**src/rtl/comp2_bist.sv**
```systemverilog
// Built-in self-test engine for the comp2 magnitude comparator: it sweeps every (a, b) pair,
// checks x/y/z against a golden compare, and reports the error count and the first failing vector.
module comp2_bist #(
    parameter int WIDTH  = 2,
    parameter int SETTLE = 2
) (
    input  logic                 clk,
    input  logic                 rst,
    input  logic                 start,
    output logic [WIDTH-1:0]     a,
    output logic [WIDTH-1:0]     b,
    input  logic                 x,
    input  logic                 y,
    input  logic                 z,
    output logic                 busy,
    output logic                 done,
    output logic                 pass,
    output logic [2*WIDTH:0]     err_cnt,
    output logic [WIDTH-1:0]     fail_a,
    output logic [WIDTH-1:0]     fail_b
);

    localparam int IW = 2 * WIDTH;
    localparam int EW = 2 * WIDTH + 1;
    localparam int CW = (SETTLE > 1) ? $clog2(SETTLE) : 1;

    localparam logic [CW-1:0] CNT_LAST = CW'(SETTLE - 1);
    localparam logic [CW-1:0] CNT_ONE  = CW'(1);
    localparam logic [IW-1:0] IDX_ONE  = IW'(1);
    localparam logic [EW-1:0] ERR_ONE  = EW'(1);

    typedef enum logic [1:0] {IDLE, DRIVE, SAMPLE, DONE} state_t;

    state_t            state_q, state_d;
    logic [IW-1:0]     idx_q, idx_d;
    logic [CW-1:0]     cnt_q, cnt_d;
    logic [WIDTH-1:0]  a_d, b_d, fail_a_d, fail_b_d;
    logic              busy_d, done_d, pass_d;
    logic [EW-1:0]     err_cnt_d;
    logic [2:0]        exp_xyz;
    logic              mismatch;
    logic              last_vec;

    // Golden response: exactly one of {a>b, a==b, a<b}; any other pattern is an error.
    always_comb begin
        exp_xyz  = {a > b, a == b, a < b};
        mismatch = (state_q == SAMPLE) && ({x, y, z} != exp_xyz);
        last_vec = &idx_q;
    end

    always_ff @(posedge clk or posedge rst) begin
        if (rst) begin
            state_q <= IDLE;
        end else begin
            state_q <= state_d;
        end
    end

    always_comb begin
        state_d = state_q;
        case (state_q)
            IDLE, DONE: if (start) state_d = DRIVE;
            DRIVE:      if (cnt_q == CNT_LAST) state_d = SAMPLE;
            SAMPLE:     state_d = last_vec ? DONE : DRIVE;
            default:    state_d = IDLE;
        endcase
    end

    // Next values for the registered outputs and the sweep counters.
    always_comb begin
        idx_d     = idx_q;
        cnt_d     = cnt_q;
        a_d       = a;
        b_d       = b;
        busy_d    = busy;
        done_d    = done;
        pass_d    = pass;
        err_cnt_d = err_cnt;
        fail_a_d  = fail_a;
        fail_b_d  = fail_b;
        case (state_q)
            IDLE, DONE: begin
                if (start) begin
                    idx_d     = '0;
                    cnt_d     = '0;
                    a_d       = '0;
                    b_d       = '0;
                    busy_d    = 1'b1;
                    done_d    = 1'b0;
                    pass_d    = 1'b0;
                    err_cnt_d = '0;
                    fail_a_d  = '0;
                    fail_b_d  = '0;
                end
            end
            DRIVE: begin
                cnt_d = (cnt_q == CNT_LAST) ? '0 : cnt_q + CNT_ONE;
            end
            SAMPLE: begin
                if (mismatch) begin
                    err_cnt_d = err_cnt + ERR_ONE;
                    if (err_cnt == '0) begin
                        fail_a_d = a;
                        fail_b_d = b;
                    end
                end
                if (last_vec) begin
                    busy_d = 1'b0;
                    done_d = 1'b1;
                    pass_d = (err_cnt_d == '0);
                    a_d    = '0;
                    b_d    = '0;
                end else begin
                    idx_d = idx_q + IDX_ONE;
                    a_d   = idx_d[IW-1:WIDTH];
                    b_d   = idx_d[WIDTH-1:0];
                end
            end
            default: ;
        endcase
    end

    always_ff @(posedge clk or posedge rst) begin
        if (rst) begin
            idx_q   <= '0;
            cnt_q   <= '0;
            a       <= '0;
            b       <= '0;
            busy    <= 1'b0;
            done    <= 1'b0;
            pass    <= 1'b0;
            err_cnt <= '0;
            fail_a  <= '0;
            fail_b  <= '0;
        end else begin
            idx_q   <= idx_d;
            cnt_q   <= cnt_d;
            a       <= a_d;
            b       <= b_d;
            busy    <= busy_d;
            done    <= done_d;
            pass    <= pass_d;
            err_cnt <= err_cnt_d;
            fail_a  <= fail_a_d;
            fail_b  <= fail_b_d;
        end
    end

endmodule
```
**config.mk**
```make
export PLATFORM = asap7
export DESIGN_NAME = comp2_bist
export DESIGN_NICKNAME = d
export VERILOG_FILES = /design/src/rtl/comp2_bist.sv
export SDC_FILE = /design/constraint.sdc
export NUM_CORES = 1
export LEC_CHECK = 0
export ABC_CLOCK_PERIOD_IN_PS = 540
export BUFFER_PORTS_ARGS = -buffer_cell BUFx2_ASAP7_75t_R
export CORE_AREA = 1 1 7.7 7.9
export CORNER = WC
export DETAILED_ROUTE_END_ITERATION = 16
export DIE_AREA = 0 0 8.7 8.9
export PLACE_DENSITY = 0.71
export SYNTH_ARGS = -nofsm -noshare
export SYNTH_HDL_FRONTEND = slang
export SYNTH_SLANG_ARGS = --single-unit
export TNS_END_PERCENT = 10
```
**constraint.sdc**
```tcl
# times in ps, capacitances in fF
create_clock -name clk -period 540 [get_ports clk]
set_clock_uncertainty 20 [all_clocks]
set_input_delay 54 -clock clk [delete_from_list [all_inputs] [get_ports clk]]
set_output_delay 54 -clock clk [all_outputs]
set_load 2 [all_outputs]
```
**asap7_excerpts/config.mk**
```make
# From asap7/config.mk (excerpt)
# A value set with ?= is a default, which the design's own settings replace.
export DONT_USE_CELLS          = *x1p*_ASAP7* *xp*_ASAP7*
export DONT_USE_CELLS          += SDF* ICG*
export IO_PLACER_H             ?= M4
export IO_PLACER_V             ?= M5
export MIN_ROUTING_LAYER       ?= M2
export MIN_CLK_ROUTING_LAYER   ?= M4
export MAX_ROUTING_LAYER       ?= M7
```
**asap7_excerpts/tech.lef**
```lef
# From asap7/lef/asap7_tech_1x_201209.lef (excerpt)
LAYER M2
  TYPE ROUTING ;
  DIRECTION HORIZONTAL ;
  WIDTH 0.018 ;
  PITCH 0.045 0.036 ;
END M2
LAYER M3
  TYPE ROUTING ;
  DIRECTION VERTICAL ;
  PITCH 0.036 ;
  WIDTH 0.018 ;
END M3
LAYER M4
  TYPE ROUTING ;
  DIRECTION HORIZONTAL ;
  PITCH 0.048 ;
  WIDTH 0.024 ;
END M4
LAYER M5
  TYPE ROUTING ;
  DIRECTION VERTICAL ;
  PITCH 0.048 ;
  WIDTH 0.024 ;
END M5
LAYER M6
  TYPE ROUTING ;
  DIRECTION HORIZONTAL ;
  PITCH 0.064 ;
  WIDTH 0.032 ;
END M6
LAYER M7
  TYPE ROUTING ;
  DIRECTION VERTICAL ;
  PITCH 0.064 ;
  WIDTH 0.032 ;
  TYPE ROUTING ;
  DIRECTION VERTICAL ;
END M7
# From asap7/lef/asap7sc7p5t_28_R_1x_220121a.lef (excerpt)
SITE asap7sc7p5t
  CLASS CORE ;
  SIZE 0.054 BY 0.270 ;
END asap7sc7p5t
```
**asap7_excerpts/setRC.tcl**
```tcl
# From asap7/setRC.tcl (excerpt)
# Resistance in kohm and capacitance in fF, per um of wire. Final timing uses extracted values instead.
set_layer_rc -layer M2 -resistance 4.62311E-02 -capacitance 1.84542E-01
set_layer_rc -layer M3 -resistance 3.63251E-02 -capacitance 1.53955E-01
set_layer_rc -layer M4 -resistance 2.03083E-02 -capacitance 1.89434E-01
set_layer_rc -layer M5 -resistance 1.93005E-02 -capacitance 1.71593E-01
set_layer_rc -layer M6 -resistance 1.18619E-02 -capacitance 1.76146E-01
set_layer_rc -layer M7 -resistance 1.25311E-02 -capacitance 1.47030E-01
set_wire_rc -signal -resistance 3.23151E-02 -capacitance 1.73323E-01
set_wire_rc -clock -resistance 5.13971E-02 -capacitance 1.44549E-01
```
**asap7_excerpts/cells.lib**
```liberty
/* Excerpt of the cell library that the flow read, with its values unchanged. It holds, for a
   selection of cell families, the type with the most instances after synthesis of run 1. Some cells
   of the worst setup path after layout of run 1 are included. Some of that path's arcs have their
   delay table, with only the index points near the path's slews and loads. Of an arc's conditions,
   only those that set its delay on the path are kept. The other tables are samples, cut to their
   first index points. Units and nominal conditions, the same in each file, are given once.
   Everything else is left out. */
/* asap7/lib/NLDM/asap7sc7p5t_AO_RVT_SS_nldm_211120.lib.gz */
library (asap7sc7p5t_AO_RVT_SS_nldm_211120) {
  delay_model : table_lookup;
  capacitive_load_unit (1,ff);
  leakage_power_unit : "1pW";
  time_unit : "1ps";
  voltage_unit : "1V";
  nom_temperature : 100;
  nom_voltage : 0.63;
  operating_conditions (PVT_0P63V_100C) {
    process : 1;
    temperature : 100;
    voltage : 0.63;
  }
  lu_table_template (delay_template_7x7_x1) {
    variable_1 : input_net_transition;
    variable_2 : total_output_net_capacitance;
  }
  cell (AO21x1_ASAP7_75t_R) {
    area : 0.08748;
    leakage_power () {
      value : 1595.57;
    }
    pin (Y) {
      direction : output;
      function : "(A1 * A2) + (B)";
      max_capacitance : 46.08;
    }
    pin (A1) {
      direction : input;
      capacitance : 0.514506;
    }
    pin (A2) {
      direction : input;
      capacitance : 0.528252;
    }
    pin (B) {
      direction : input;
      capacitance : 0.529141;
    }
  }
  cell (AO22x2_ASAP7_75t_R) {
    area : 0.1458;
    pin (Y) {
      direction : output;
      function : "(A1 * A2) + (B1 * B2)";
      max_capacitance : 92.16;
      timing () {
        related_pin : "A2";
        timing_sense : positive_unate;
        timing_type : combinational;
        when : "(A1 * !B1 * B2)";
        cell_rise (delay_template_7x7_x1) {
          index_1 ("40, 80");
          index_2 ("11.52, 23.04");
          values ( \
            "78.9256, 116.148", \
            "90.1518, 127.37" \
          );
        }
      }
    }
    pin (A1) {
      direction : input;
      capacitance : 0.470834;
    }
    pin (A2) {
      direction : input;
      capacitance : 0.516788;
    }
    pin (B1) {
      direction : input;
      capacitance : 0.504317;
    }
    pin (B2) {
      direction : input;
      capacitance : 0.543511;
    }
  }
}
/* asap7/lib/NLDM/asap7sc7p5t_INVBUF_RVT_SS_nldm_220122.lib.gz */
library (asap7sc7p5t_INVBUF_RVT_SS_nldm_211120) {
  lu_table_template (delay_template_7x7_x1) {
    variable_1 : input_net_transition;
    variable_2 : total_output_net_capacitance;
  }
  cell (INVx1_ASAP7_75t_R) {
    area : 0.04374;
    leakage_power () {
      value : 707.158;
    }
    pin (Y) {
      direction : output;
      function : "!A";
      max_capacitance : 46.08;
    }
    pin (A) {
      direction : input;
      capacitance : 0.578766;
    }
  }
  cell (INVx2_ASAP7_75t_R) {
    area : 0.05832;
    pin (Y) {
      direction : output;
      function : "!A";
      max_capacitance : 92.16;
      timing () {
        related_pin : "A";
        timing_sense : negative_unate;
        timing_type : combinational;
        cell_rise (delay_template_7x7_x1) {
          index_1 ("40, 80, 160");
          index_2 ("5.76, 11.52, 23.04");
          values ( \
            "36.1645, 54.5015, 91.3986", \
            "49.1032, 69.9361, 106.631", \
            "65.9546, 95.3076, 137.415" \
          );
        }
      }
    }
    pin (A) {
      direction : input;
      capacitance : 1.10936;
    }
  }
}
/* asap7/lib/NLDM/asap7sc7p5t_OA_RVT_SS_nldm_211120.lib.gz */
library (asap7sc7p5t_OA_RVT_SS_nldm_211120) {
  power_lut_template (power_template_7x7_x1) {
    variable_1 : input_transition_time;
    variable_2 : total_output_net_capacitance;
  }
  cell (OAI21x1_ASAP7_75t_R) {
    area : 0.11664;
    leakage_power () {
      value : 1909.21;
    }
    pin (Y) {
      direction : output;
      function : "(!A1 * !A2) + (!B)";
      max_capacitance : 46.08;
      internal_power () {
        related_pin : "B";
        when : "(!A1 * A2)";
        rise_power (power_template_7x7_x1) {
          index_1 ("5, 10, 20");
          index_2 ("0.72, 1.44, 2.88");
          values ( \
            "0.260313, 0.26357, 0.266428", \
            "0.255686, 0.258936, 0.263544", \
            "0.249446, 0.253824, 0.256895" \
          );
        }
      }
    }
    pin (A1) {
      direction : input;
      capacitance : 1.02824;
    }
    pin (A2) {
      direction : input;
      capacitance : 0.874367;
    }
    pin (B) {
      direction : input;
      capacitance : 1.16756;
    }
  }
}
/* asap7/lib/NLDM/asap7sc7p5t_SEQ_RVT_SS_nldm_220123.lib */
library (asap7sc7p5t_SEQ_RVT_SS_nldm_220123) {
  lu_table_template (delay_template_7x7) {
    variable_1 : input_net_transition;
    variable_2 : total_output_net_capacitance;
  }
  power_lut_template (passive_power_template_7x1) {
    variable_1 : input_transition_time;
  }
  cell (DFFASRHQNx1_ASAP7_75t_R) {
    area : 0.37908;
    leakage_power () {
      value : 4004.39;
    }
    pin (QN) {
      direction : output;
      function : "IQN";
      max_capacitance : 46.08;
      timing () {
        related_pin : "CLK";
        timing_sense : non_unate;
        timing_type : rising_edge;
        cell_fall (delay_template_7x7) {
          index_1 ("40, 80");
          index_2 ("2.88, 5.76, 11.52");
          values ( \
            "116.347, 136.878, 169.595", \
            "127.4, 147.952, 180.674" \
          );
        }
      }
    }
    pin (CLK) {
      direction : input;
      capacitance : 0.433982;
      internal_power () {
        when : "(!D * !RESETN * !SETN * !QN)";
        rise_power (passive_power_template_7x1) {
          index_1 ("5, 10");
          values ( \
            "0.212268, 0.210696" \
          );
        }
      }
    }
    pin (D) {
      direction : input;
      capacitance : 0.527811;
    }
    pin (RESETN) {
      direction : input;
      capacitance : 0.704025;
    }
    pin (SETN) {
      direction : input;
      capacitance : 1.02641;
    }
    ff (IQN,IQNN) {
      clear : "!SETN";
      clocked_on : "CLK";
      next_state : "!D";
      preset : "!RESETN";
    }
  }
}
/* asap7/lib/NLDM/asap7sc7p5t_SIMPLE_RVT_SS_nldm_211120.lib.gz */
library (asap7sc7p5t_SIMPLE_RVT_SS_nldm_211120) {
  lu_table_template (delay_template_7x7_x1) {
    variable_1 : input_net_transition;
    variable_2 : total_output_net_capacitance;
  }
  cell (AND5x1_ASAP7_75t_R) {
    area : 0.11664;
    pin (Y) {
      direction : output;
      function : "(A * B * C * D * E)";
      max_capacitance : 368.64;
      timing () {
        related_pin : "D";
        timing_sense : positive_unate;
        timing_type : combinational;
        cell_rise (delay_template_7x7_x1) {
          index_1 ("80, 160");
          index_2 ("5.76, 11.52, 23.04");
          values ( \
            "104.178, 141.967, 215.909", \
            "114.341, 152.516, 226.56" \
          );
        }
      }
    }
    pin (A) {
      direction : input;
      capacitance : 0.481024;
    }
    pin (B) {
      direction : input;
      capacitance : 0.433086;
    }
    pin (C) {
      direction : input;
      capacitance : 0.431762;
    }
    pin (D) {
      direction : input;
      capacitance : 0.431474;
    }
    pin (E) {
      direction : input;
      capacitance : 0.469494;
    }
  }
  cell (NAND2x1_ASAP7_75t_R) {
    area : 0.08748;
    pin (Y) {
      direction : output;
      function : "(!A) + (!B)";
      max_capacitance : 46.08;
      timing () {
        related_pin : "A";
        timing_sense : negative_unate;
        timing_type : combinational;
        cell_fall (delay_template_7x7_x1) {
          index_1 ("40, 80, 160");
          index_2 ("5.76, 11.52, 23.04");
          values ( \
            "42.6, 67.7948, 118.3", \
            "52.6073, 78.271, 128.941", \
            "67.6634, 98.083, 150.588" \
          );
        }
      }
    }
    pin (A) {
      direction : input;
      capacitance : 0.924899;
    }
    pin (B) {
      direction : input;
      capacitance : 0.924444;
    }
  }
}
```
== Use of the excerpt's cells after synthesis of run 1 ==
Cells by type
  INVx1: count 24, total area 1.050 µm²
  DFFASRHQNx1: count 23, total area 8.719 µm²
  OAI21x1: count 10, total area 1.166 µm²
  AO21x1: count 9, total area 0.787 µm²
  NAND2x1: count 5, total area 0.437 µm²
  AND5x1: count 4, total area 0.467 µm²
  INVx2: count 3, total area 0.175 µm²
  AO22x2: count 1, total area 0.146 µm²
  types not in the excerpt (24): count 72, total area 8.179 µm²
  all cells: count 151, total area 21.126 µm²

== Cell delays on the worst setup path of the routed design of run 1 ==
With extracted wires. A load is pins plus wire; the timer also models wire resistance, so a delay can differ from the table's value at that load.
Launch
  path type: register to register
  clock arrival at the launching flip-flop: 69.8 ps
Arc by arc
  DFFASRHQNx1: pins CLK->QN, edges rise->fall, wire delay to the input 0.0 ps, input transition 56.4 ps, fanout 5, load 3.86 fF, arc delay 127.8 ps
  INVx2: pins A->Y, edges fall->rise, wire delay to the input 0.2 ps, input transition 71.2 ps, fanout 9, load 6.07 fF, arc delay 47.1 ps
  NAND2x1: pins A->Y, edges rise->fall, wire delay to the input 0.6 ps, input transition 59.5 ps, fanout 9, load 6.03 fF, arc delay 48.4 ps
  AOI211x1: pins C->Y, edges fall->rise, wire delay to the input 0.3 ps, input transition 80.9 ps, fanout 1, load 0.59 fF, arc delay 31.7 ps
  AO22x2: pins A2->Y, edges rise->rise, wire delay to the input 0.0 ps, input transition 43.0 ps, fanout 14, load 11.61 fF, arc delay 79.6 ps
  AND5x1: pins D->Y, edges rise->rise, wire delay to the input 1.2 ps, input transition 93.4 ps, fanout 1, load 0.58 fF, arc delay 71.8 ps
  AO221x1: pins C->Y, edges rise->rise, wire delay to the input 0.0 ps, input transition 24.3 ps, fanout 1, load 0.74 fF, arc delay 32.4 ps
At the end point
  data arrival time: 511.0 ps
  required time: 566.8 ps
  setup slack: 55.8 ps

==> results.txt, run 1 <==
----------------------------------------------------
[Outcome]
  Result of the run ... complete, no violations

[Drt]
  Overall routed net length ... 390 um
  Sum of routed wire segments on M2 ... around 140 um
  M3 layer wire length in the routed design ... 208 um
  M4 routed wirelength ... 31 um
  Routed vias ... 1,530
  Routed via count divided by cell count ... 6.270
  DR DRC count ... 0
  Number of design-rule violations left by the first detailed-router iteration ... 31
  Pre-antenna DRT Iters ... 3
  Wire per inst ... roughly 1.6 um
  Uppermost signal routing layer after detailed routing ... M5
  Routed Antenna Nets ... 0

[Yosys]
  Cells after Synth ... 151
  Synth Warn # ... 1
  Share of the synthesized area in the top cell type ... 0.4127
  Library cell occupying the most area in the post-synthesis netlist ... DFFASRHQNx1_ASAP7_75t_R
  Netlist area before placement ... 21.13 um2
  Count of cell types in the netlist ... 32
  Ranking of synthesized cells by area ... DFFASRHQNx1_ASAP7_75t_R (41%), OAI21x1_ASAP7_75t_R (5.5%), INVx1_ASAP7_75t_R (5.0%), AO21x1_ASAP7_75t_R (3.7%), AO221x1_ASAP7_75t_R (3.5%)
  Mean area per synthesized cell ... 0.1399 um2
  Sequential share of the synthesized area ... 0.4127
  Seq cells post-synth ... 23

[Final layout]
  Area growth, synth to finish ... 18.98%
  Final Core Density ... 0.5607
  Fillers ... 260
  Fraction of layout cells with a size suffix above 1 ... 0.2990
  Final Net Count ... 201
  Register Area ... 8.719 um2
  Multi-input logic area ... 10.26 um2
  Total inserted antenna cells ... 0

[Die]
  Core region area ... 44.83 um2
  Number of placed I/O pins ... 22
  Starting utilization of the core area ... 0.4712
  Die X ... 8.700 um
  Area enclosed by the die boundary ... slightly below 80 um2
  Standard-cell rows ... 25
  Y dimension of the die ... 8.900 um

[GRT]
  Total global-route track usage ... 0.06540
  Overflow after GRT ... 0
  Vias in the first global route ... about 1,500
  Maximum number of pins on one net before global-route repair ... 15
  Global-route wire length before repair ... 649 um

[Pwr]
  Total leakage power ... 258.4 nW
  Switching fraction of total power ... 0.4400
  Comb power frac ... 0.513
  Clk pwr share ... 0.136
  VDD IR-drop max ... roughly 1.4 mV
  Reported net switching power ... 0.07180 mW
  Internal Pwr Total ... 0.09112 mW
  Sequential share of power ... 0.351
  Total power density per cell area ... 6492 nW/um2

[Worst setup path]
  CP Cell Sequence ... INVx2 > NAND2x1 > AOI211x1 > AO22x2 > AND5x1 > AO221x1
  Slowest cell on crit path ... DFFASRHQNx1_ASAP7_75t_R
  Maximum cell stage delay along the critical path ... 128 ps
  Startpoint Class ... register
  Type of element capturing the critical path ... register
  Peak fanout along the critical path ... 14
  Arrival time at the worst endpoint ... 511 ps
  Setup CP Type ... register to register
  Crit path required time ... 567 ps
  Worst reg-to-reg setup slack ... 56 ps

[Timing]
  Worst setup margin ... 55.79 ps
  Slew Viols, Final ... 0
  Slew margin rel. ... 0.5482
  Final worst path period share ... 0.8967
  Setup TNS ... 0 ps
  Number of failing setup endpoints in the final timing report ... 0
  Shortest period the worst path allows ... between 400 and 500 ps
  Final worst hold slack ... 8.994 ps
  Transition time of the tightest slew-check pin ... roughly 140 ps
  Maximum achievable frequency ... 2065 MHz
  Unrepaired setup endpoints after global routing ... false
  Total count of hold-check failures in the final report ... 0

[Min path]
  Hold Path Class ... input pin to register

[Placement]
  PortBufs ... 21
  Placed wire-length estimate after detailed placement ... 316.2 um
  Gpl congestion ... slightly above 0.5
  Worst slack at placement ... roughly 63 ps

[Clock network]
  Number of H-tree levels ... 1
  Root buffer selected by CTS ... BUFx2_ASAP7_75t_R
  Buffer levels on the longest clock path ... 2
  Number of sinks on the clock net ... 23
  TritonCTS clock tree ... done
  Insertion delay of the later-clocked pin in the worst-skew pair ... ~72 ps
  Number of buffers added by the clock tree synthesis step ... 3
  Clock transition at path regs ... about 56 ps

[Job]
  Max_cap viols ... 0

----------------------------------------------------
[cell usage in the layout, fill, tap and decap left out, drive strengths merged, types with 6 or more instances in the layout]
master     count
AND2           6
AND3           7
AO21           9
BUF           30
DFFASRHQN     23
INV           29
NAND2          6
OA21           6
OAI21         10
OR3            8
TIEHI         23
[cell families after synthesis]
family	synth area share
other	0.002070
AOI/OAI and AO/OA	0.2560
and+or+nand+nor	0.1774
DFF	0.4127
buffers and inverters	0.09938
xor gates and xnor gates	0.04003
adders and majority gates	0.01242
[worst max-delay path, delay by kind of cell (launching register included)]
family / cells / cell delay, ps
DFF: 1 / 128
AOI/OAI and AO/OA: 3 / 144
buffers and inverters: 1 / 47
and+or+nand+nor: 2 / 120
[final timing paths]
kind | from | end | depth (start not counted)
max | state_q[1] | err_cnt[3] | 6
min | start | cnt_q | 3
max reg2reg | state_q[1] | err_cnt[3] | 6
min reg2reg | done | done | 1
max in group asynchronous | rst | state_q[0] | 4
min in group asynchronous | rst | err_cnt[3] | 3
[power groups by stage]
| stage | sequential [mW] | combinational, mW | clock [mW] |
|---|---|---|---|
| 2_1_floorplan | 0.0540 | 0.0771 | 0 |
| 3_3_place_gp | 0.0580 | 0.0823 | 0 |
| 3_5_place_dp | 0.0584 | 0.0834 | 0 |
| 4_1_cts | 0.0574 | 0.0837 | 0.0226 |
| 5_1_grt | 0.0583 | 0.0878 | 0.0238 |
| 6_report | 0.0573 | 0.0837 | 0.0222 |
[layout make-up]
type | count | share of cell area
tie | 23 | 0.04002
multi-input combinational | 89 | 0.4084
clock buffer | 4 | 0.01682
tap | 50 | 0.05800
inverter | 29 | 0.05452
timing repair buffer | 26 | 0.07541
sequential | 23 | 0.3469
[state kept, by name, summed over array words and instances (netlist names)]
name	cells
cnt_q	1
fail_a	2
err_cnt	5
state_q	2
fail_b	2
b	2
busy	1
a	2
idx_q	4
pass	1
done	1
[per-stage QoR]
step                      cells  power, mW  area (um2)
after global placement      239     0.1404       24.64
after floorplan             173     0.1310       22.09
final                       244     0.1632       25.14
after detailed placement    239     0.1418       24.64
after global routing        244     0.1699       25.14
after CTS                   244     0.1637       25.14
[per-layer routing]
metal  vias to the layer above  GRT usage
M7                           -          0
M6                           0          0
M5                           0    0.02041
M4                          19    0.01638
M3                          86     0.1412
M2                         849     0.1375
M1                         576          -
[synth_stat cells (all sizes together)]
library cell,instances
TIEHI,1
NAND3,2
OA222,1
OR3,8
AND4,1
XNOR2,4
MAJ,2
NAND2,6
AO221,5
NOR2,5
AND3,7
INV,29
AND5,4
OA21,6
XOR2,1
OA31,1
AO32,3
AOI211,2
BUF,9
AO21,9
DFFASRHQN,23
AND2,6
AO31,2
OA211,1
AO22,1
AOI22,2
OAI21,10
[timing repair]
action	4_1_cts	5_1_grt
resized for setup	0	0
setup buffers	0	0
endpoints found under the hold margin	10	0
hold buffers	1	0
No activity file was read; power rests on OpenSTA's default activity.
==> run 2: changes to the inputs <==
--- a/config.mk
+++ b/config.mk
@@ -8,3 +8,2 @@
 export ABC_CLOCK_PERIOD_IN_PS = 540
-export BUFFER_PORTS_ARGS = -buffer_cell BUFx2_ASAP7_75t_R
 export CORE_AREA = 1 1 7.7 7.9
@@ -13,3 +12,5 @@
 export DIE_AREA = 0 0 8.7 8.9
-export PLACE_DENSITY = 0.71
+export DONT_BUFFER_PORTS = 1
+export GPL_TIMING_DRIVEN = 1
+export PLACE_DENSITY = 0.66
 export SYNTH_ARGS = -nofsm -noshare
--- a/constraint.sdc
+++ b/constraint.sdc
@@ -5,2 +5,2 @@
 set_output_delay 54 -clock clk [all_outputs]
-set_load 2 [all_outputs]
+set_load 0.5 [all_outputs]
==> run 2 against run 1 <==
  * Critical path depth stayed put
  * Clock power fell by 20%
  * Sequential power decreased by 1%
  * Sequential cell count unchanged
  * Design area down 5.7%
  * Worst setup slack improved by 0.66 ps
  * Cell count down 7.4%
  * Clock-buffer cell count did not move
  * Worst hold slack better by 3.1 ps
  * Sequential share of layout area is 2.1 points higher
  * Power fell by 7.7%
  * Maximum frequency rose by 0.14%
==> results.txt, run 2 (synthesized netlist as in run 1, its figures left out) <==
----------------------------------------------------
[Outcome]
  Result of the run ... complete, no violations

[Clock network]
  Buffer levels on the longest clock path ... 2
  Number of buffers added by the clock tree synthesis step ... 3
  Root buffer selected by CTS ... BUFx2_ASAP7_75t_R
  Number of sinks on the clock net ... 23
  TritonCTS clock tree ... done
  Post-CTS Setup Inserts ... 0
  Hold buffer count at CTS ... 3
  Clock transition at path regs ... just over 60 ps
  Number of H-tree levels ... 1
  Post-cts sizing count ... 0
  Insertion delay of the later-clocked pin in the worst-skew pair ... 72 ps

[Die]
  Number of placed I/O pins ... 22
  Die X ... 8.700 um
  Core region area ... around 45 um2
  Area enclosed by the die boundary ... 77.43 um2
  Standard-cell rows ... 25
  Y dimension of the die ... 8.900 um
  Starting utilization of the core area ... 0.4712

[GRT]
  Total global-route track usage ... 0.06405
  Global-route wire length before repair ... roughly 640 um
  Maximum number of pins on one net before global-route repair ... 24
  Overflow after GRT ... 0
  Vias in the first global route ... 1,366

[Final layout]
  Final Instance Count excl. Fillers ... approximately 230
  Area growth, synth to finish ... 12.15%
  Final cell area excluding filler cells ... approximately 24 um2
  Top reg by flops ... err_cnt
  Fraction of layout cells with a size suffix above 1 ... 0.2273
  Largest registers ranked by flip-flop count ... err_cnt x5, idx_q x4
  Final Net Count ... 183
  Total inserted antenna cells ... 0
  Top library cells by usage in the layout, fill and taps aside ... INVx1_ASAP7_75t_R (24), DFFASRHQNx1_ASAP7_75t_R (23), TIEHIx1_ASAP7_75t_R (23)
  Number of flip-flops in the largest register ... 5
  Most common cell after layout, fill and taps aside ... INVx1_ASAP7_75t_R

[Timing]
  Shortest period the worst path allows ... 483.5 ps
  Unrepaired setup endpoints after global routing ... false
  Final worst path period share ... 0.8955
  Maximum achievable frequency ... between 2000 and 2500 MHz
  Setup TNS ... 0 ps
  Total count of hold-check failures in the final report ... 0
  Slew margin rel. ... 0.4995
  Transition time of the tightest slew-check pin ... 160.2 ps
  Number of failing setup endpoints in the final timing report ... 0
  Slew Viols, Final ... 0

[Drt]
  Routed via count divided by cell count ... 6.606
  DR DRC count ... 0
  Routed Antenna Nets ... 0
  Routed vias ... between 1,000 and 1,500
  Number of design-rule violations left by the first detailed-router iteration ... 35
  Wire per inst ... between 1.5 and 2 um
  Pre-antenna DRT Iters ... 4
  Overall routed net length ... 396 um

[Pwr]
  Clk pwr share ... 0.118
  Comb power frac ... 0.506
  Post-route total power ... roughly 0.15 mW
  VDD IR-drop max ... 1.360 mV
  Internal Pwr Total ... 0.08228 mW
  Reported net switching power ... 0.06807 mW
  Sequential share of power ... 0.376
  Total leakage power ... 221.4 nW
  Total power density per cell area ... roughly 6400 nW/um2
  Switching fraction of total power ... 0.4521

[Worst setup path]
  Type of element capturing the critical path ... register
  Peak fanout along the critical path ... 14
  Arrival time at the worst endpoint ... 517 ps
  Number of buffers and inverters on the critical path ... 1
  Crit path required time ... 573 ps
  CP Cell Sequence ... INVx2 > NAND2x1 > AOI211x1 > AO22x2 > AND5x1 > AO221x1
  Setup CP Type ... register to register
  Slowest cell on crit path ... DFFASRHQNx1_ASAP7_75t_R
  Family of cells with the greatest summed delay on the critical path ... compound AO/OA/AOI/OAI gates
  Maximum cell stage delay along the critical path ... 130 ps
  Startpoint Class ... register

[Placement]
  Placed wire-length estimate after detailed placement ... 307.5 um
  Gpl congestion ... 0.5000
  Number of placed instances with taps included ... 218
  Cell Area, Placed ... 23.11 um2
  PortBufs ... 0

[Job]
  Max_cap viols ... 0

[Min path]
  Hold Path Class ... input pin to async pin

----------------------------------------------------
==> run 2: final timing paths <==
path | start | to | slack (ps) | depth (start not counted)
max | state_q[1] | err_cnt[3] | 56 | 6
min in group clk | start | cnt_q | 24 | 4
max in group asynchronous | rst | a[1] | 442 | 3
min | rst | err_cnt[4] | 12 | 3
max reg2reg | state_q[1] | err_cnt[3] | 56 | 6
min reg2reg | done | done | 62 | 1
==> run 2: power by group through the flow <==
stage	Combinational [mW]	Clock, mW	Sequential (mW)
final	0.0762	0.0177	0.0566
after global routing	0.0802	0.0193	0.0578
after CTS	0.0762	0.0179	0.0567
after detailed placement	0.0757	0	0.0577
after global placement	0.0740	0	0.0575
after floorplan	0.0739	0	0.0540
==> run 2: worst min-delay path, stage by stage <==
cell and delay [ps]:
BUFx2_ASAP7_75t_R 23, INVx1_ASAP7_75t_R 10, BUFx2_ASAP7_75t_R 77
==> run 2: cell type report <==
cell class,count,area [um2]
fill,230,21.14
multi-input combinational,89,10.26
sequential,23,8.719
tap,50,1.458
inverter,29,1.371
tie,23,1.006
timing repair buffer,8,0.5832
clock buffer,4,0.2916
==> run 2: through the flow <==
| stage | utilization | hold WS, ps | setup WS, ps |
|---|---|---|---|
| 2_1_floorplan | - | 58.47 | 94.16 |
| 5_1_grt | 0.5285 | 15.49 | 35.77 |
| 6_report | 0.5285 | 12.11 | 56.45 |
| 3_5_place_dp | 0.5154 | 60.89 | 60.89 |
| 3_3_place_gp | 0.5154 | 60.52 | 73.17 |
| 4_1_cts | 0.5268 | 0.9496 | 56.87 |
==> run 2: metal layers <==
metal | routed length [um] | global-route usage | vias up
M1 | - | - | 539
M2 | 139 | 0.1333 | 828
M3 | 193 | 0.1321 | 108
M4 | 46 | 0.02431 | 18
M5 | 16 | 0.02098 | 0
M6 | 0 | 0 | 0
M7 | 0 | 0 | -
==> run 3: changes to the inputs <==
GPL_TIMING_DRIVEN = 0   (was 1)
==> run 3 against run 2 <==
  * Clock-buffer cell count is the same
  * Sequential power decreased by 3.5%
  * Worst hold slack improved by 0.95 ps
  * Sequential cell count unchanged
  * Non-clock buffer count grew 8
  * Global-route usage hardly changed
  * Clock power down 3%
  * Sequential share of layout area is 1.2 points lower
  * First-iteration DRC count shrank 2.9%
  * Critical path depth increased by 1
  * Maximum frequency grew 2.4%
  * Via count shrank 1.1%
  * Largest cell class unchanged
==> results.txt, run 3 (synthesized netlist as in run 1, its figures left out) <==
----------------------------------------------------
[Pwr]
  Post-route total power ... 0.1564 mW
  Total leakage power ... ~240 nW
  VDD IR-drop max ... 1.111 mV
  Total power density per cell area ... 6386 nW/um2

[Worst setup path]
  Slowest cell on crit path ... DFFASRHQNx1_ASAP7_75t_R
  Worst reg-to-reg setup slack ... 68 ps
  CP Cell Sequence ... XNOR2x1 > AND4x1 > AOI211x1 > AO22x2 > BUFx6f > AO221x1 > OAI21x1
  Setup crit start ... b[0]
  Critical path capture point ... fail_a[1]
  Peak fanout along the critical path ... 10
  Arrival time at the worst endpoint ... 498 ps
  Crit path required time ... 565 ps
  Setup CP Type ... register to register
  Startpoint of the most critical register-to-register path ... b[0]
  Startpoint Class ... register
  Worst Reg-to-Reg Cells ... 7
  Critical path depth ... 7
  FF-to-FF End ... fail_a[1]
  Type of element capturing the critical path ... register
  Maximum cell stage delay along the critical path ... 133 ps
  Family of cells with the greatest summed delay on the critical path ... compound AO/OA/AOI/OAI gates
  Number of buffers and inverters on the critical path ... 1

[Placement]
  Number of placed instances with taps included ... about 220
  Gpl congestion ... roughly 0.51
  PortBufs ... 0
  Cell Area, Placed ... roughly 24 um2
  Placed wire-length estimate after detailed placement ... 306.3 um

[Die]
  Number of placed I/O pins ... 22
  Die X ... 8.700 um
  Area enclosed by the die boundary ... 77.43 um2
  Standard-cell rows ... 25
  Starting utilization of the core area ... 0.4712
  Y dimension of the die ... 8.900 um
  Core region area ... roughly 45 um2

[Outcome]
  Result of the run ... complete, no violations

[Final layout]
  Top library cells by usage in the layout, fill and taps aside ... INVx1_ASAP7_75t_R (24), DFFASRHQNx1_ASAP7_75t_R (23), TIEHIx1_ASAP7_75t_R (23)
  Largest registers ranked by flip-flop count ... err_cnt x5, idx_q x4
  Number of flip-flops in the largest register ... 5
  Final cell area excluding filler cells ... 24.49 um2
  Top reg by flops ... err_cnt
  Fraction of layout cells with a size suffix above 1 ... 0.2609
  Most common cell after layout, fill and taps aside ... INVx1_ASAP7_75t_R
  Area growth, synth to finish ... 15.94%
  Fillers ... 254
  Final Instance Count excl. Fillers ... 234
  Final Net Count ... 191
  Total inserted antenna cells ... 0

[Drt]
  Routed vias ... approximately 1,500
  Number of design-rule violations left by the first detailed-router iteration ... 34
  Sum of routed wire segments on M2 ... 134 um
  Routed via count divided by cell count ... 6.312
  Pre-antenna DRT Iters ... 3
  Wire per inst ... 1.671 um
  Routed Antenna Nets ... 0
  DR DRC count ... 0
  M4 routed wirelength ... just under 40 um
  Overall routed net length ... between 300 and 400 um
  M3 layer wire length in the routed design ... 198 um

[GRT]
  Total global-route track usage ... 0.06427
  Overflow after GRT ... 0
  Global-route wire length before repair ... 628 um
  Maximum number of pins on one net before global-route repair ... 24
  Vias in the first global route ... 1,405

[Timing]
  Total count of hold-check failures in the final report ... 0
  Maximum achievable frequency ... 2117 MHz
  Slew Viols, Final ... 0
  Unrepaired setup endpoints after global routing ... false
  Final worst path period share ... 0.8748
  Transition time of the tightest slew-check pin ... 102.2 ps
  Shortest period the worst path allows ... 472.4 ps
  Number of failing setup endpoints in the final timing report ... 0
  Setup TNS ... 0 ps
  Slew margin rel. ... 0.6807

[Clock network]
  Post-CTS Setup Inserts ... 0
  Insertion delay of the later-clocked pin in the worst-skew pair ... between 70 and 80 ps
  Number of H-tree levels ... 1
  Root buffer selected by CTS ... BUFx2_ASAP7_75t_R
  Number of sinks on the clock net ... 23
  Buffer levels on the longest clock path ... 2
  TritonCTS clock tree ... done
  Number of buffers added by the clock tree synthesis step ... 3
  Clock transition at path regs ... a little under 60 ps

[Job]
  Max_cap viols ... 0

[Min path]
  Hold Path Class ... input pin to async pin

----------------------------------------------------
## run 3: cell count changes in the layout (fill, tap and decap cells not counted)
| cell | delta |
|---|---|
| BUFx6f_ASAP7_75t_R | +3 |
| BUFx2_ASAP7_75t_R | +5 |
## run 3: power by group
part / switching [mW] / internal, mW / leakage (nW)
Clock: 0.0113 / 0.00589 / 3.77
Combinational: 0.0464 / 0.0379 / 190
Sequential: 0.0114 / 0.0432 / 46.4
Total: 0.0691 / 0.0870 / 241
## run 3: how the worst min path moves through the flow
stage,from,endpoint,slack (ps)
3_3_place_gp,start,cnt_q,60
2_1_floorplan,start,cnt_q,58
4_1_cts,rst,busy,8
3_5_place_dp,start,cnt_q,60
5_1_grt,start,idx_q[3],10
6_report,rst,idx_q[3],13
## run 3: layout make-up
| cell class | instances | area, um2 | area share |
|---|---|---|---|
| plain buffers | 9 | 0.7290 | 0.02976 |
| clock buffers | 4 | 0.2916 | 0.01190 |
| inverters | 29 | 1.371 | 0.05595 |
| multi-input cells | 89 | 10.26 | 0.4190 |
| flip-flops and latches | 23 | 8.719 | 0.3560 |
| well taps | 50 | 1.458 | 0.05952 |
| tie cells | 23 | 1.006 | 0.04107 |
| repair buffers | 7 | 0.6561 | 0.02679 |
## run 3: timing repair
action                    4_1_cts  5_1_grt
hold buffers                    2        3
resized for setup               0        0
hold endpoints to repair        3       11
## run 3: worst reg2reg max path, stage delays in order (launching register included)
cell and delay, ps:
DFFASRHQNx1_ASAP7_75t_R 133, XNOR2x1_ASAP7_75t_R 54, AND4x1_ASAP7_75t_R 57, AOI211x1_ASAP7_75t_R 20
AO22x2_ASAP7_75t_R 57, BUFx6f_ASAP7_75t_R 40, AO221x1_ASAP7_75t_R 52, OAI21x1_ASAP7_75t_R 14
## run 3: metal layers
| metal | up-vias | share of wire | track usage |
|---|---|---|---|
| M1 | 556 | - | - |
| M5 | 0 | 0.049 | 0.02778 |
| M6 | 0 | 0 | 0 |
| M2 | 818 | 0.34 | 0.1322 |
| M7 | - | 0 | 0 |
| M4 | 18 | 0.10 | 0.02061 |
| M3 | 85 | 0.51 | 0.1321 |
## run 3: per-stage QoR
stage	hold slack, ps	utilization	setup slack (ps)
floorplan	58.47	-	94.16
global placement	59.78	0.5252	74.69
detailed placement	60.20	0.5252	71.60
CTS	8.342	0.5350	67.55
global route	9.722	0.5463	51.02
finish	13.06	0.5463	67.63
